File: config.mk
export PLATFORM = ihp-sg13g2
export DESIGN_NAME = multicycle_controller_flat
export DESIGN_NICKNAME = d
export VERILOG_FILES = /design/src/rtl/riscv_mc_pkg.sv /design/src/rtl/multicycle_controller_if.sv /design/src/rtl/alu_decoder.sv /design/src/rtl/multicycle_controller.sv /design/src/flat_wrapper.sv
export SDC_FILE = /design/constraint.sdc
export NUM_CORES = 1
export LEC_CHECK = 0
export BUFFER_PORTS_ARGS = -buffer_cell sg13g2_buf_2
export CAP_MARGIN = 20
export CORE_AREA = 18 18 81 84
export CTS_BUF_LIST = sg13g2_buf_4
export DETAILED_ROUTE_END_ITERATION = 12
export DIE_AREA = 0 0 99 102
export HOLD_SLACK_MARGIN = 0.03
export PLACE_DENSITY_LB_ADDON = 0.05
export SLEW_MARGIN = 20
export SYNTH_ARGS = -nofsm -noshare
export SYNTH_HDL_FRONTEND = slang
export SYNTH_HIERARCHICAL = 1
export SYNTH_SLANG_ARGS = --single-unit
File: constraint.sdc
create_clock -name clk -period 2.38 [get_ports clk]
set_clock_uncertainty 0.1 [all_clocks]
set_input_delay 0 -clock clk [delete_from_list [all_inputs] [get_ports clk]]
set_output_delay 0 -clock clk [all_outputs]
set_load 0.01 [all_outputs]
File: src/rtl/riscv_mc_pkg.sv
// Shared encodings for the multicycle RV32I control path: FSM states,
// opcodes, ALUOp, mux selects, ALU operations and small decode helpers.
package riscv_mc_pkg;

    typedef enum logic [3:0] {
        S_FETCH    = 4'd0,
        S_DECODE   = 4'd1,
        S_MEMADR   = 4'd2,
        S_MEMREAD  = 4'd3,
        S_MEMWB    = 4'd4,
        S_MEMWRITE = 4'd5,
        S_EXECR    = 4'd6,
        S_EXECI    = 4'd7,
        S_ALUWB    = 4'd8,
        S_JAL      = 4'd9,
        S_JALR     = 4'd10,
        S_JALRWB   = 4'd11,
        S_BRANCH   = 4'd12,
        S_LUI      = 4'd13,
        S_AUIPC    = 4'd14,
        S_TRAP     = 4'd15
    } state_t;

    localparam logic [6:0] OP_LOAD   = 7'b0000011;
    localparam logic [6:0] OP_STORE  = 7'b0100011;
    localparam logic [6:0] OP_RTYPE  = 7'b0110011;
    localparam logic [6:0] OP_ITYPE  = 7'b0010011;
    localparam logic [6:0] OP_JAL    = 7'b1101111;
    localparam logic [6:0] OP_JALR   = 7'b1100111;
    localparam logic [6:0] OP_BRANCH = 7'b1100011;
    localparam logic [6:0] OP_LUI    = 7'b0110111;
    localparam logic [6:0] OP_AUIPC  = 7'b0010111;

    typedef enum logic [1:0] {
        ALUOP_ADD    = 2'b00,
        ALUOP_BRANCH = 2'b01,
        ALUOP_FUNCT  = 2'b10
    } alu_op_t;

    localparam logic [1:0] RES_ALUOUT = 2'b00;
    localparam logic [1:0] RES_MEM    = 2'b01;
    localparam logic [1:0] RES_ALU    = 2'b10;

    localparam logic [1:0] SRCA_PC    = 2'b00;
    localparam logic [1:0] SRCA_OLDPC = 2'b01;
    localparam logic [1:0] SRCA_RS1   = 2'b10;
    localparam logic [1:0] SRCA_ZERO  = 2'b11;

    localparam logic [1:0] SRCB_RS2   = 2'b00;
    localparam logic [1:0] SRCB_IMM   = 2'b01;
    localparam logic [1:0] SRCB_FOUR  = 2'b10;

    localparam logic [2:0] IMM_I = 3'b000;
    localparam logic [2:0] IMM_S = 3'b001;
    localparam logic [2:0] IMM_B = 3'b010;
    localparam logic [2:0] IMM_J = 3'b011;
    localparam logic [2:0] IMM_U = 3'b100;

    localparam logic [3:0] ALU_ADD  = 4'd0;
    localparam logic [3:0] ALU_SUB  = 4'd1;
    localparam logic [3:0] ALU_AND  = 4'd2;
    localparam logic [3:0] ALU_OR   = 4'd3;
    localparam logic [3:0] ALU_XOR  = 4'd4;
    localparam logic [3:0] ALU_SLT  = 4'd5;
    localparam logic [3:0] ALU_SLTU = 4'd6;
    localparam logic [3:0] ALU_SLL  = 4'd7;
    localparam logic [3:0] ALU_SRL  = 4'd8;
    localparam logic [3:0] ALU_SRA  = 4'd9;

    // Per-state control word; pc_write is the unqualified (pre-reset) value.
    typedef struct packed {
        logic       pc_write;
        logic       adr_src;
        logic       mem_write;
        logic       ir_write;
        logic [1:0] result_src;
        logic [1:0] alu_src_a;
        logic [1:0] alu_src_b;
        alu_op_t    alu_op;
        logic       reg_write;
        logic       instr_done;
        logic       illegal;
    } ctrl_t;

    function automatic logic [2:0] imm_src_of(input logic [6:0] op);
        case (op)
            OP_STORE:         return IMM_S;
            OP_BRANCH:        return IMM_B;
            OP_JAL:           return IMM_J;
            OP_LUI, OP_AUIPC: return IMM_U;
            default:          return IMM_I;
        endcase
    endfunction

    // funct3 010/011 have no branch meaning in RV32I.
    function automatic logic branch_legal(input logic [2:0] funct3);
        return (funct3 != 3'b010) && (funct3 != 3'b011);
    endfunction

    // res31 carries the SLT/SLTU result for the ordered compares.
    function automatic logic branch_taken(input logic [2:0] funct3,
                                          input logic zero, input logic res31);
        case (funct3)
            3'b000:         return zero;
            3'b001:         return ~zero;
            3'b100, 3'b110: return res31;
            3'b101, 3'b111: return ~res31 | zero;
            default:        return 1'b0;
        endcase
    endfunction

endpackage

File: src/rtl/multicycle_controller_if.sv
// Controller <-> datapath bundle: IR/flag inputs plus mux selects and enables.
interface multicycle_controller_if;
    logic [6:0] op;
    logic [2:0] funct3;
    logic       funct7b5;
    logic       zero;
    logic       res31;
    logic       mem_ready;
    logic       PCWrite;
    logic       AdrSrc;
    logic       MemWrite;
    logic       IRWrite;
    logic [1:0] ResultSrc;
    logic [1:0] ALUSrcA;
    logic [1:0] ALUSrcB;
    logic [2:0] ImmSrc;
    logic [3:0] ALUControl;
    logic       RegWrite;
    logic       instr_done;
    logic       illegal;

    // Controller side.
    modport master (
        input  op, funct3, funct7b5, zero, res31, mem_ready,
        output PCWrite, AdrSrc, MemWrite, IRWrite, ResultSrc, ALUSrcA,
               ALUSrcB, ImmSrc, ALUControl, RegWrite, instr_done, illegal
    );

    // Datapath side.
    modport slave (
        output op, funct3, funct7b5, zero, res31, mem_ready,
        input  PCWrite, AdrSrc, MemWrite, IRWrite, ResultSrc, ALUSrcA,
               ALUSrcB, ImmSrc, ALUControl, RegWrite, instr_done, illegal
    );
endinterface

File: src/rtl/alu_decoder.sv
// ALU operation decode from ALUOp and the instruction function fields.
module alu_decoder
    import riscv_mc_pkg::*;
(
    input  logic       opb5,
    input  logic [2:0] funct3,
    input  logic       funct7b5,
    input  logic [1:0] alu_op,
    output logic [3:0] alu_control
);

    // Select ALU operation: plain add, branch compare, or funct-decoded.
    // NOTE: default assigned first so every path drives alu_control (no latch).
    always_comb begin
        alu_control = ALU_ADD;
        case (alu_op)
            ALUOP_BRANCH: begin
                case (funct3)
                    3'b100, 3'b101: alu_control = ALU_SLT;
                    3'b110, 3'b111: alu_control = ALU_SLTU;
                    default:        alu_control = ALU_SUB;
                endcase
            end
            ALUOP_FUNCT: begin
                case (funct3)
                    // Only R-type (op[5]=1) uses funct7b5 to select subtract.
                    3'b000:  alu_control = (opb5 && funct7b5) ? ALU_SUB : ALU_ADD;
                    3'b001:  alu_control = ALU_SLL;
                    3'b010:  alu_control = ALU_SLT;
                    3'b011:  alu_control = ALU_SLTU;
                    3'b100:  alu_control = ALU_XOR;
                    3'b101:  alu_control = funct7b5 ? ALU_SRA : ALU_SRL;
                    3'b110:  alu_control = ALU_OR;
                    default: alu_control = ALU_AND;
                endcase
            end
            default: alu_control = ALU_ADD;
        endcase
    end

endmodule

File: src/rtl/multicycle_controller.sv
// Multicycle RV32I control FSM: sequences a shared ALU and unified memory,
// stalling on the memory ready handshake.
module multicycle_controller
    import riscv_mc_pkg::*;
(
    input  logic                  clk,
    input  logic                  reset,
    multicycle_controller_if.master bus
);

    state_t r_state;
    state_t w_next_state;
    ctrl_t  w_ctrl;

    // State register; reset returns to FETCH at once, abandoning any access.
    // NOTE: non-blocking assignment for sequential state.
    always_ff @(posedge clk or posedge reset) begin
        if (reset) r_state <= S_FETCH;
        else       r_state <= w_next_state;
    end

    // Next-state selection.
    always_comb begin
        w_next_state = r_state;
        case (r_state)
            S_FETCH:    if (bus.mem_ready) w_next_state = S_DECODE;
            S_DECODE: begin
                case (bus.op)
                    OP_LOAD, OP_STORE: w_next_state = S_MEMADR;
                    OP_RTYPE:          w_next_state = S_EXECR;
                    OP_ITYPE:          w_next_state = S_EXECI;
                    OP_JAL:            w_next_state = S_JAL;
                    OP_JALR:           w_next_state = S_JALR;
                    OP_BRANCH:         w_next_state = S_BRANCH;
                    OP_LUI:            w_next_state = S_LUI;
                    OP_AUIPC:          w_next_state = S_AUIPC;
                    default:           w_next_state = S_TRAP;
                endcase
            end
            S_MEMADR:   w_next_state = (bus.op == OP_STORE) ? S_MEMWRITE : S_MEMREAD;
            S_MEMREAD:  if (bus.mem_ready) w_next_state = S_MEMWB;
            S_MEMWB:    w_next_state = S_FETCH;
            S_MEMWRITE: if (bus.mem_ready) w_next_state = S_FETCH;
            S_EXECR:    w_next_state = S_ALUWB;
            S_EXECI:    w_next_state = S_ALUWB;
            S_ALUWB:    w_next_state = S_FETCH;
            S_JAL:      w_next_state = S_ALUWB;
            S_JALR:     w_next_state = S_JALRWB;
            S_JALRWB:   w_next_state = S_FETCH;
            S_BRANCH:   w_next_state = branch_legal(bus.funct3) ? S_FETCH : S_TRAP;
            S_LUI:      w_next_state = S_ALUWB;
            S_AUIPC:    w_next_state = S_ALUWB;
            S_TRAP:     w_next_state = S_TRAP;
            default:    w_next_state = S_FETCH;
        endcase
    end

    // Per-state control word; unlisted fields stay 0.
    always_comb begin
        w_ctrl = '0;
        case (r_state)
            S_FETCH: begin
                w_ctrl.alu_src_a  = SRCA_PC;
                w_ctrl.alu_src_b  = SRCB_FOUR;
                w_ctrl.result_src = RES_ALU;
                w_ctrl.ir_write   = bus.mem_ready;
                w_ctrl.pc_write   = bus.mem_ready;
            end
            S_DECODE: begin
                w_ctrl.alu_src_a = SRCA_OLDPC;
                w_ctrl.alu_src_b = SRCB_IMM;
            end
            S_MEMADR: begin
                w_ctrl.alu_src_a = SRCA_RS1;
                w_ctrl.alu_src_b = SRCB_IMM;
            end
            S_MEMREAD:  w_ctrl.adr_src = 1'b1;
            S_MEMWB: begin
                w_ctrl.result_src = RES_MEM;
                w_ctrl.reg_write  = 1'b1;
                w_ctrl.instr_done = 1'b1;
            end
            S_MEMWRITE: begin
                w_ctrl.adr_src    = 1'b1;
                w_ctrl.mem_write  = 1'b1;
                w_ctrl.instr_done = bus.mem_ready;
            end
            S_EXECR: begin
                w_ctrl.alu_src_a = SRCA_RS1;
                w_ctrl.alu_src_b = SRCB_RS2;
                w_ctrl.alu_op    = ALUOP_FUNCT;
            end
            S_EXECI: begin
                w_ctrl.alu_src_a = SRCA_RS1;
                w_ctrl.alu_src_b = SRCB_IMM;
                w_ctrl.alu_op    = ALUOP_FUNCT;
            end
            S_ALUWB: begin
                w_ctrl.result_src = RES_ALUOUT;
                w_ctrl.reg_write  = 1'b1;
                w_ctrl.instr_done = 1'b1;
            end
            S_JAL: begin
                w_ctrl.alu_src_a  = SRCA_OLDPC;
                w_ctrl.alu_src_b  = SRCB_FOUR;
                w_ctrl.result_src = RES_ALUOUT;
                w_ctrl.pc_write   = 1'b1;
            end
            S_JALR: begin
                w_ctrl.alu_src_a  = SRCA_RS1;
                w_ctrl.alu_src_b  = SRCB_IMM;
                w_ctrl.result_src = RES_ALU;
                w_ctrl.pc_write   = 1'b1;
            end
            S_JALRWB: begin
                w_ctrl.alu_src_a  = SRCA_OLDPC;
                w_ctrl.alu_src_b  = SRCB_FOUR;
                w_ctrl.result_src = RES_ALU;
                w_ctrl.reg_write  = 1'b1;
                w_ctrl.instr_done = 1'b1;
            end
            S_BRANCH: begin
                w_ctrl.alu_src_a  = SRCA_RS1;
                w_ctrl.alu_src_b  = SRCB_RS2;
                w_ctrl.alu_op     = ALUOP_BRANCH;
                w_ctrl.result_src = RES_ALUOUT;
                w_ctrl.instr_done = branch_legal(bus.funct3);
                w_ctrl.pc_write   = branch_taken(bus.funct3, bus.zero, bus.res31);
            end
            S_LUI: begin
                w_ctrl.alu_src_a = SRCA_ZERO;
                w_ctrl.alu_src_b = SRCB_IMM;
            end
            S_AUIPC: begin
                w_ctrl.alu_src_a = SRCA_OLDPC;
                w_ctrl.alu_src_b = SRCB_IMM;
            end
            S_TRAP:     w_ctrl.illegal = 1'b1;
            default:    w_ctrl = '0;
        endcase
    end

    alu_decoder u_alu_decoder (
        .opb5        (bus.op[5]),
        .funct3      (bus.funct3),
        .funct7b5    (bus.funct7b5),
        .alu_op      (w_ctrl.alu_op),
        .alu_control (bus.ALUControl)
    );

    // Enables and the done pulse are forced low for as long as reset is held.
    assign bus.PCWrite    = w_ctrl.pc_write   & ~reset;
    assign bus.IRWrite    = w_ctrl.ir_write   & ~reset;
    assign bus.MemWrite   = w_ctrl.mem_write  & ~reset;
    assign bus.RegWrite   = w_ctrl.reg_write  & ~reset;
    assign bus.instr_done = w_ctrl.instr_done & ~reset;
    assign bus.illegal    = w_ctrl.illegal;
    assign bus.AdrSrc     = w_ctrl.adr_src;
    assign bus.ResultSrc  = w_ctrl.result_src;
    assign bus.ALUSrcA    = w_ctrl.alu_src_a;
    assign bus.ALUSrcB    = w_ctrl.alu_src_b;
    assign bus.ImmSrc     = imm_src_of(bus.op);

endmodule

File: src/flat_wrapper.sv
// flat-port wrapper written by rule: the top's interface ports become plain ports
module multicycle_controller_flat import riscv_mc_pkg::*;
  (clk, reset, bus_op, bus_funct3, bus_funct7b5, bus_zero, bus_res31, bus_mem_ready, bus_PCWrite, bus_AdrSrc, bus_MemWrite, bus_IRWrite, bus_ResultSrc, bus_ALUSrcA, bus_ALUSrcB, bus_ImmSrc, bus_ALUControl, bus_RegWrite, bus_instr_done, bus_illegal);
  multicycle_controller_if bus_i ();
  input  logic clk;
  input  logic reset;
  input wire logic [$bits(bus_i.op)-1:0] bus_op;
  input wire logic [$bits(bus_i.funct3)-1:0] bus_funct3;
  input wire logic [$bits(bus_i.funct7b5)-1:0] bus_funct7b5;
  input wire logic [$bits(bus_i.zero)-1:0] bus_zero;
  input wire logic [$bits(bus_i.res31)-1:0] bus_res31;
  input wire logic [$bits(bus_i.mem_ready)-1:0] bus_mem_ready;
  output wire logic [$bits(bus_i.PCWrite)-1:0] bus_PCWrite;
  output wire logic [$bits(bus_i.AdrSrc)-1:0] bus_AdrSrc;
  output wire logic [$bits(bus_i.MemWrite)-1:0] bus_MemWrite;
  output wire logic [$bits(bus_i.IRWrite)-1:0] bus_IRWrite;
  output wire logic [$bits(bus_i.ResultSrc)-1:0] bus_ResultSrc;
  output wire logic [$bits(bus_i.ALUSrcA)-1:0] bus_ALUSrcA;
  output wire logic [$bits(bus_i.ALUSrcB)-1:0] bus_ALUSrcB;
  output wire logic [$bits(bus_i.ImmSrc)-1:0] bus_ImmSrc;
  output wire logic [$bits(bus_i.ALUControl)-1:0] bus_ALUControl;
  output wire logic [$bits(bus_i.RegWrite)-1:0] bus_RegWrite;
  output wire logic [$bits(bus_i.instr_done)-1:0] bus_instr_done;
  output wire logic [$bits(bus_i.illegal)-1:0] bus_illegal;
  assign bus_i.op = bus_op;
  assign bus_i.funct3 = bus_funct3;
  assign bus_i.funct7b5 = bus_funct7b5;
  assign bus_i.zero = bus_zero;
  assign bus_i.res31 = bus_res31;
  assign bus_i.mem_ready = bus_mem_ready;
  assign bus_PCWrite = bus_i.PCWrite;
  assign bus_AdrSrc = bus_i.AdrSrc;
  assign bus_MemWrite = bus_i.MemWrite;
  assign bus_IRWrite = bus_i.IRWrite;
  assign bus_ResultSrc = bus_i.ResultSrc;
  assign bus_ALUSrcA = bus_i.ALUSrcA;
  assign bus_ALUSrcB = bus_i.ALUSrcB;
  assign bus_ImmSrc = bus_i.ImmSrc;
  assign bus_ALUControl = bus_i.ALUControl;
  assign bus_RegWrite = bus_i.RegWrite;
  assign bus_instr_done = bus_i.instr_done;
  assign bus_illegal = bus_i.illegal;
  multicycle_controller u_core (.clk(clk), .reset(reset), .bus(bus_i));
endmodule
==> reports/results.tsv, run 1 <==
stage	metric	value	unit
yosys	Area contributors post-synth	o21ai_1 (12%), dfrbpq_1 (11%), nor2_1 (7.1%), nand2b_1 (6.3%), buf_8 (5.4%)	
floorplan	num rows	17	
yosys	Synth top area share	11.98	%
global_route	total congestion overflow	0	
worst_setup_path	Worst Setup Start Kind	register	
clocking	Root Driver	buf_4	
hold_path	Tightest Hold Check Type	in -> reg	
clocking	post-CTS setup buffers	0	
global_route	total track usage	5.955	%
sta	unrepaired setup endpoints after global routing	false	
hold_path	Hold Path End	u_core/r_state[0]	
drt	Remaining DRCs	0	
pwr	Cell Int Power	0.0004180	W
pwr	sequential group share of total power	20.1	%
drt	Vias	1232	
drt	Avg WL per Cell	21.45	um
sta	final setup violation count	0	
worst_setup_path	Worst R2R Setup Slack	1.12	ns
place	gpl congestion	0.5202	
layout	max FFs per register	4	
yosys	area leader, netlist	o21ai_1	
yosys	Netlist cell types	31	
pwr	LEAKAGE	130.1	nW
worst_setup_path	Worst R2R End	u_core/r_state[2]	
sta	max-fanout violation count	0	
worst_setup_path	Arrival @ worst endpoint	1.28	ns
drt	1st-iter DRT viols	125	
yosys	synthesized area	1742	sq um
global_route	Metal4 Use GR	0.3761	%
worst_setup_path	Worst Setup SP	u_core/r_state[0]	
pwr	worst IR drop on VDD	0.002518	V
sta	Rel. slew slack	92.69	%
worst_setup_path	Worst Path Max Fanout	8	
clocking	clk buf depth	2	
clocking	Post-CTS Resized	0	
global_route	largest net degree at the start of global routing	9	
yosys	Syn Inst Count	164	
clocking	CTS sink count	4	
floorplan	Initial Util	43.44	%
layout	Regs by FF count	u_core/r_state: 4 flops	
global_route	Metal3 Usage GRT	8.993	%
pwr	Net Sw Frac	47.09	%
worst_setup_path	origin of the critical flop-to-flop path	u_core/r_state[1]	
pwr	Gate power share	71.7	%
sta	measured slew at the worst slew-check pin	0.1834	ns
clocking	Clock transition at path regs	0.03	ns
pwr	Net Sw Power	0.0003722	W
floorplan	die area	10100	sq um
layout	Final Cell Area	2003	sq um
hold_path	worst hold path depth	4	
yosys	Syn Nets	180	
global_route	first-pass GRT wire length	6998	um
global_route	initial antenna violation count	0	
floorplan	Tap Count	0	
hold_path	hold path start	bus_mem_ready	
worst_setup_path	crit end category	output pin	
floorplan	I/O pins	36	
clocking	Clk Latency, worst-skew pair	0.15	ns
layout	NumNets Final	217	
pwr	power per cell area	394.6	nW/um^2
layout	ratio of cells with drive above 1 in the final layout	25.13	%
worst_setup_path	worst reg2reg path depth	7	
layout	area grow syn2layout	15.00	%
clocking	TritonCTS Buffers	3	
worst_setup_path	Required @ worst endpoint	2.28	ns
worst_setup_path	Crit Path Category	reg -> out	
job	max cap viols	0	
floorplan	Core Area	4010	sq um
yosys	Yosys warnings	5	
floorplan	die width	99	um
global_route	Metal2 Usage GRT	15.09	%
layout	Antenna Diode Count	0	
sta	Pins Over Slew Limit	0	
pwr	Clk network pwr share	8.1	%
pwr	Power, Total	0.0007903	W
clocking	hold_buf cts	0	
floorplan	Die H	102	um
place	placed cell area	1960	sq um
yosys	#FFs+latches synth	4	
drt	Detail Route Antenna Nets	0	
drt	First-pass DRT Iterations	4	
clocking	H-tree Lvls	1	
sta	setup_tns	0	ns
sta	final hold violation count	0	
layout	Largest Register	u_core/r_state	
global_route	vias in the first global route	1211	
place	HPWL after DPL	3586	um
sta	Final period util	58.07	%
yosys	Seq/Total Area, Yosys	11.25	%
drt	post-DR vias/cell	6.191	
yosys	Synth Flop Type	dfrbpq_1	
status	status	completed	
sta	minimum clock period	1.382	ns
place	Buffers on Ports	35	
sta	Max Clock Freq	0.7236	GHz
global_route	GR peak layer	Metal2	
yosys	Post-Syn Area per Cell	10.62	sq um
drt	Routed WL	4269	um
clocking	TritonCTS clock tree	built	
[per-layer routing]
layer | wire (um) | up-vias
Metal1 | - | 629
Metal2 | 2152 | 566
Metal3 | 1906 | 37
Metal4 | 209 | 0
Metal5 | 0 | -
[through the flow]
stage	util [%]	instances	hold WS, ns	setup slack, ns
6_report	49.95	199	0.05122	0.9980
5_1_grt	49.95	199	0.06431	0.9033
4_1_cts	49.95	199	0.04544	1.020
3_5_place_dp	48.87	196	0.1208	1.160
3_3_place_gp	48.87	196	0.1211	1.192
2_1_floorplan	-	164	-0.06237	1.435
[synthesized netlist by cell type, types with 6 or more instances]
cell and n:
o21ai_1 23, nor2_1 17, nand2_1 13, nand2b_1 12
a21oi_1 9, inv_1 9, nand3_1 8, nor3_1 8
a22oi_1 7, buf_1 6, or2_1 6
[layout by cell type, fill, tap and decap left out, types with 4 or more instances in the layout]
master	instances
buf_2	35
o21ai_1	23
nor2_1	17
nand2_1	13
nand2b_1	12
buf_1	11
inv_1	9
a21oi_1	9
nand3_1	8
nor3_1	8
a22oi_1	7
or2_1	6
nor2b_1	4
and2_1	4
dfrbpq_1	4
[power by group through the flow]
stage	sequential (W)	combinational [W]	clock (W)
4_1_cts	0.000158	0.000564	0.0000647
5_1_grt	0.000162	0.000637	0.0000692
2_1_floorplan	0.000151	0.000465	0
3_3_place_gp	0.000157	0.000568	0
3_5_place_dp	0.000159	0.000561	0
6_report	0.000159	0.000567	0.0000644
[how the worst max path moves through the flow]
stage,endpoint
after floorplan,u_core/r_state[1]
after global placement,u_core/r_state[1]
after detailed placement,u_core/r_state[2]
after CTS,bus_ALUControl[0]
after global routing,bus_ALUControl[0]
final,bus_instr_done
[logic make-up after synthesis]
family | count (synthesis) | synth area share (%)
buf+inv | 23 | 13.13
simple gates | 91 | 48.86
xor+xnor | 3 | 2.500
flops | 4 | 11.25
compound gates | 43 | 24.26
[area by class of cell]
class	instances	area, sq um
fill	270	2007
clock buffer	3	43.55
sequential	4	196.0
timing repair buffer	46	397.4
multi-input combinational	137	1317
inverter	9	48.99
[critical path: stages, from the launching register on]
cell      delay (ns)
dfrbpq_1        0.19
buf_1           0.15
buf_1           0.18
nand2b_1        0.16
and2_1          0.12
a21oi_1         0.08
nor2_1          0.05
or2_1           0.11
buf_2           0.08
No activity file was read; power rests on OpenSTA's default activity.
==> run 2, diff against run 1 <==
--- a/config.mk
+++ b/config.mk
@@ -5,6 +5,7 @@
 export SDC_FILE = /design/constraint.sdc
 export NUM_CORES = 1
 export LEC_CHECK = 0
+export ABC_AREA = 1
 export BUFFER_PORTS_ARGS = -buffer_cell sg13g2_buf_2
 export CAP_MARGIN = 20
 export CORE_AREA = 18 18 81 84
==> constraint.sdc (replaced) <==
create_clock -name clk -period 1.33 [get_ports clk]
set_clock_uncertainty 0.1 [all_clocks]
set_input_delay 0 -clock clk [delete_from_list [all_inputs] [get_ports clk]]
set_output_delay 0 -clock clk [all_outputs]
set_load 0.01 [all_outputs]
==> run 2 against run 1 <==
Net effect:
- total power shrank 60%
- core utilization decreased by 4.8 points
- cell area fell by 9.7%
==> reports/results.tsv, run 2 <==
stage	metric	value	unit
place	Buffers on Ports	35	
clocking	TritonCTS Buffers	3	
yosys	Synth Flop Type	dfrbpq_1	
drt	post-DR vias/cell	5.476	
place	gpl congestion	0.4950	
yosys	most instantiated library cell after synthesis	nand2_1	
drt	Routed WL	3674	um
floorplan	Core Area	4010	sq um
clocking	CTS sink count	4	
yosys	synthesized area	1477	sq um
pwr	power per cell area	176.8	nW/um^2
place	# placed instances	184	
job	max cap viols	0	
clocking	Clock transition at path regs	0.03	ns
yosys	area leader, netlist	nand2_1	
yosys	top post-synthesis cells by count	nand2_1 (32), inv_1 (17), nor2_1 (15)	
worst_setup_path	Worst Setup Start Kind	register	
clocking	Root Driver	buf_4	
worst_setup_path	worst reg2reg path depth	10	
worst_setup_path	Worst R2R Setup Slack	0.13	ns
layout	Antenna Diode Count	0	
sta	Final period util	91.24	%
yosys	#FFs+latches synth	4	
floorplan	num rows	17	
sta	setup_tns	0	ns
floorplan	I/O pins	36	
layout	ratio of cells with drive above 1 in the final layout	31.75	%
global_route	largest net degree at the start of global routing	9	
yosys	Syn Inst Count	152	
clocking	clk buf depth	2	
place	HPWL after DPL	3123	um
floorplan	die width	99	um
layout	max FFs per register	4	
pwr	worst IR drop on VDD	0.002004	V
worst_setup_path	crit end category	output pin	
worst_setup_path	Worst R2R End	u_core/r_state[2]	
sta	final setup violation count	0	
floorplan	Tap Count	0	
sta	Rel. slew slack	91.19	%
yosys	post-synthesis mux area share	0	%
yosys	Simple-Gate Fraction of Synth Area	56.39	%
drt	First-pass DRT Iterations	4	
hold_path	Hold Path End	u_core/r_state[2]	
hold_path	worst hold path depth	5	
worst_setup_path	Crit Path Category	reg -> out	
yosys	Seq/Total Area, Yosys	13.27	%
layout	Regs by FF count	u_core/r_state: 4 flops	
global_route	first-pass GRT wire length	6026	um
layout	area grow syn2layout	22.48	%
drt	Avg WL per Cell	19.44	um
layout	Finished Layout Cells	189	
pwr	Gate power share	17.8	%
layout	commonest non-fill, non-tap cell in the layout	buf_2	
hold_path	Tightest Hold Check Type	in -> reg	
yosys	XOR/XNOR Fraction of Synth Area	1.966	%
worst_setup_path	origin of the critical flop-to-flop path	u_core/r_state[3]	
yosys	Area contributors post-synth	nand2_1 (16%), dfrbpq_1 (13%), nor2_1 (7.4%), inv_1 (6.3%), nand3_1 (6.1%)	
floorplan	Die H	102	um
sta	max-fanout violation count	0	
layout	Largest Register	u_core/r_state	
pwr	Net Sw Power	0.00006723	W
global_route	initial antenna violation count	0	
global_route	total track usage	5.277	%
yosys	largest family of logic cells by synthesized area	simple AND/OR/NAND/NOR gates	
global_route	vias in the first global route	1038	
layout	NumNets Final	207	
clocking	hold_buf cts	0	
sta	final hold violation count	0	
status	status	completed	
yosys	Synth top area share	15.73	%
worst_setup_path	Required @ worst endpoint	1.23	ns
yosys	post-synthesis compound-gate area fraction	12.03	%
sta	Pins Over Slew Limit	0	
sta	Max Clock Freq	0.8241	GHz
drt	Detail Route Antenna Nets	0	
sta	unrepaired setup endpoints after global routing	false	
yosys	Post-Syn Area per Cell	9.717	sq um
pwr	LEAKAGE	141.5	nW
clocking	H-tree Lvls	1	
clocking	Clk Latency, worst-skew pair	0.16	ns
drt	Remaining DRCs	0	
sta	measured slew at the worst slew-check pin	0.2210	ns
global_route	total congestion overflow	0	
drt	Vias	1035	
yosys	Netlist cell types	25	
pwr	sequential group share of total power	45.5	%
worst_setup_path	Arrival @ worst endpoint	1.11	ns
drt	1st-iter DRT viols	78	
layout	most frequent cells in the layout	buf_2 (36), nand2_1 (32), inv_1 (17), nor2_1 (15), nand3_1 (10)	
pwr	Clk network pwr share	36.6	%
floorplan	die area	10100	sq um
yosys	Syn Nets	168	
pwr	Net Sw Frac	21.02	%
clocking	TritonCTS clock tree	built	
worst_setup_path	Worst Path Max Fanout	8	
yosys	Yosys warnings	5	
floorplan	Initial Util	36.83	%
hold_path	hold path start	bus_mem_ready	
pwr	Cell Int Power	0.0002524	W
sta	minimum clock period	1.213	ns
==> run 2: how the worst max path moves through the flow <==
stage	start	end
finish	u_core/r_state[0]	bus_ALUSrcA[0]
global route	u_core/r_state[0]	bus_ALUSrcA[0]
CTS	u_core/r_state[1]	bus_ALUControl[3]
detailed placement	u_core/r_state[1]	bus_ALUControl[3]
global placement	u_core/r_state[1]	bus_ALUControl[3]
floorplan	u_core/r_state[3]	u_core/r_state[1]
==> run 2: metal layers <==
metal	routed length, um	vias to the layer above	GRT usage [%]
Metal1	-	558	-
Metal4	115	0	0
Metal3	1499	26	7.915
Metal2	2058	451	13.78
Metal5	0	-	0
==> run 2: final cells by class <==
type	count	area, sq um
repair buffers	42	370.1
flip-flops and latches	4	197.8
inverters	24	150.6
fillers	284	2201
multi-input cells	116	1047
clock buffers	3	43.55
==> run 2: kinds of logic (layout without fill, tap and decap cells) <==
kind of cell | after synthesis | count (layout)
AOI/OAI and AO/OA | 18 | 18
DFF | 4 | 4
and+or+nand+nor | 96 | 96
xor gates and xnor gates | 2 | 2
buffers and inverters | 32 | 69
==> run 2: what timing repair did <==
| action | 4_1_cts | 5_1_grt |
|---|---|---|
| setup endpoints to repair | 2 | 5 |
| pin swaps | 0 | 2 |
| gates resized for setup | 1 | 2 |
| setup buffers | 0 | 2 |
==> run 2: power by group through the flow <==
stage	Clock (W)	Combinational (W)	Sequential [W]
5_1_grt	0.000127	0.0000641	0.000145
3_3_place_gp	0	0.0000557	0.000146
6_report	0.000117	0.0000571	0.000146
2_1_floorplan	0	0.0000274	0.000146
3_5_place_dp	0	0.0000571	0.000146
4_1_cts	0.000119	0.0000574	0.000145
==> run 2: metrics by stage <==
step | total power, W | hold WS [ns] | utilization (%) | worst slack (ns) | instance area, sq um
floorplan | 0.0001738 | -0.06474 | - | 0.2337 | 1477
detailed placement | 0.0002034 | 0.09297 | 43.39 | 0.1074 | 1740
CTS | 0.0003213 | 0.04208 | 44.66 | 0.06115 | 1791
global route | 0.0003361 | 0.06642 | 45.11 | 0.002656 | 1809
finish | 0.0003198 | 0.04678 | 45.11 | 0.1165 | 1809
global placement | 0.0002021 | 0.09469 | 43.39 | 0.09571 | 1740
==> run 2: worst max-delay path, stage by stage (launching register included) <==
cell and delay, ns:
dfrbpq_1 0.28, inv_2 0.11, nor2_1 0.14, and2_1 0.19, a21oi_1 0.08, o21ai_1 0.06
buf_2 0.11
==> run 3, diff against run 2 <==
==> constraint.sdc (replaced) <==
create_clock -name clk -period 1.2 [get_ports clk]
set_clock_uncertainty 0.1 [all_clocks]
set_input_delay 0 -clock clk [delete_from_list [all_inputs] [get_ports clk]]
set_output_delay 0 -clock clk [all_outputs]
set_load 0.01 [all_outputs]
==> run 3 against run 2 <==
Net effect:
- register-to-register slack got worse by 0.07 ns
- final cell count grew 2.1%
- highest routed layer unchanged
- global-route usage rose by 0.10 points
- routed wire length grew 5.5%
- via count is 3.6% higher
- core utilization is 2.1 points higher
- total power rose by 10%
- first-iteration DRC count grew 28%
==> reports/results.tsv, run 3 (synthesized netlist as in run 2, its figures left out) <==
stage	metric	value	unit
floorplan	I/O pins	36	
floorplan	num rows	17	
global_route	Metal2 Usage GRT	13.26	%
clocking	CTS sink count	4	
global_route	largest net degree at the start of global routing	9	
layout	Largest Register	u_core/r_state	
global_route	vias in the first global route	1073	
global_route	initial antenna violation count	0	
global_route	GR peak layer	Metal2	
layout	Regs by FF count	u_core/r_state: 4 flops	
layout	ratio of cells with drive above 1 in the final layout	38.34	%
sta	setup_tns	0	ns
drt	1st-iter DRT viols	100	
floorplan	Tap Count	0	
pwr	worst IR drop on VDD	0.004036	V
place	# placed instances	188	
hold_path	Tightest Hold Check Type	in -> reg	
layout	Antenna Diode Count	0	
place	Buffers on Ports	35	
layout	most frequent cells in the layout	buf_2 (37), nand2_1 (30), inv_1 (15), nor2_1 (13), nand3_1 (10)	
worst_setup_path	Crit Path Category	reg -> out	
sta	Rel. slew slack	91.75	%
global_route	Metal3 Usage GRT	8.696	%
layout	Final Cell Area	1894	sq um
layout	NumNets Final	211	
drt	Avg WL per Cell	20.08	um
place	gpl congestion	0.4952	
clocking	clk buf depth	2	
clocking	TritonCTS Buffers	3	
status	status	completed	
layout	max FFs per register	4	
sta	final setup violation count	0	
drt	Metal4 wire length	104	um
drt	Detail Route Antenna Nets	0	
place	placed cell area	1769	sq um
global_route	Metal4 Use GR	0	%
sta	PnR worst setup slack	0.05656	ns
pwr	power per cell area	186.0	nW/um^2
floorplan	Die H	102	um
sta	Final period util	95.29	%
worst_setup_path	Arrival @ worst endpoint	1.04	ns
drt	Metal3 wire length	1572	um
worst_setup_path	crit end category	output pin	
clocking	Clk Latency, worst-skew pair	0.16	ns
clocking	H-tree Lvls	1	
pwr	Clk network pwr share	35.9	%
sta	measured slew at the worst slew-check pin	0.2069	ns
place	HPWL after DPL	3185	um
worst_setup_path	Worst Setup Start Kind	register	
sta	final hold violation count	0	
job	max cap viols	0	
drt	Vias	1072	
drt	post-DR vias/cell	5.554	
drt	Routed WL	3876	um
floorplan	Initial Util	36.83	%
floorplan	Core Area	4010	sq um
drt	Remaining DRCs	0	
pwr	Net Sw Power	0.00007166	W
clocking	Clock transition at path regs	0.03	ns
floorplan	die width	99	um
global_route	total congestion overflow	0	
pwr	Net Sw Frac	20.34	%
drt	Routed Metal2 length	2198	um
pwr	Cell Int Power	0.0002806	W
worst_setup_path	Worst Path Max Fanout	6	
sta	Pins Over Slew Limit	0	
floorplan	die area	10100	sq um
pwr	LEAKAGE	135.3	nW
global_route	total track usage	5.382	%
clocking	TritonCTS clock tree	built	
layout	commonest non-fill, non-tap cell in the layout	buf_2	
sta	minimum clock period	1.143	ns
global_route	first-pass GRT wire length	6033	um
pwr	Gate power share	18.1	%
worst_setup_path	Required @ worst endpoint	1.10	ns
sta	max-fanout violation count	0	
pwr	sequential group share of total power	46.0	%
clocking	Root Driver	buf_4	
drt	First-pass DRT Iterations	4	
place	Setup WS pre-CTS	0.02164	ns
sta	Max Clock Freq	0.8746	GHz
layout	area grow syn2layout	28.26	%
pwr	Power, Total	0.0003524	W
layout	Finished Layout Cells	193	
## run 3: power groups by stage
stage	Sequential (W)	Combinational, W	Clock, W
after CTS	0.000161	0.0000634	0.000128
after global routing	0.000162	0.0000713	0.000141
final	0.000162	0.0000637	0.000126
after floorplan	0.000162	0.0000304	0
after detailed placement	0.000162	0.0000632	0
after global placement	0.000162	0.0000619	0
## run 3: per-layer routing
layer,part of all wire (%),up-vias
Metal1,-,568
Metal2,57,473
Metal3,41,31
Metal4,2.7,0
Metal5,0,-
## run 3: final cells by class
class	count	area, sq um
Fill cell	287	2116
Multi-Input combinational cell	116	1089
Timing Repair Buffer	46	401.0
Sequential cell	4	203.2
Inverter	24	157.9
Clock buffer	3	43.55
## run 3: critical path, stage by stage (launching register included)
cell and delay [ns]:
dfrbpq_2 0.22, nor2_2 0.09, inv_1 0.06, nor2_2 0.09, nand2_2 0.09, buf_1 0.09
nor3_1 0.12, buf_2 0.12
## run 3: through the flow
step	utilization, %	hold WS, ns
global placement	44.12	0.09426
floorplan	-	-0.06474
detailed placement	44.12	0.09380
global route	47.24	0.1090
finish	47.24	0.06622
CTS	45.48	0.04036
## run 3: what timing repair did
item                       in CTS  in global routing
setup endpoints to repair       3                 13
setup buffers                   0                  2
resized for setup               3                 15
hold buffers                    0                  0
pin swaps                       0                  3
## run 3: final timing paths
path / cells after the start / slack [ns] / start / end
hold reg to reg: 2 / 0.28 / u_core/r_state[1] / u_core/r_state[1]
hold / removal: 5 / 0.07 / bus_mem_ready / u_core/r_state[2]
max in group asynchronous: 2 / 0.87 / reset / u_core/r_state[0]
setup reg to reg: 10 / 0.06 / u_core/r_state[3] / u_core/r_state[2]
setup / recovery: 7 / 0.06 / u_core/r_state[3] / bus_IRWrite
min in group asynchronous: 2 / 0.11 / reset / u_core/r_state[1]
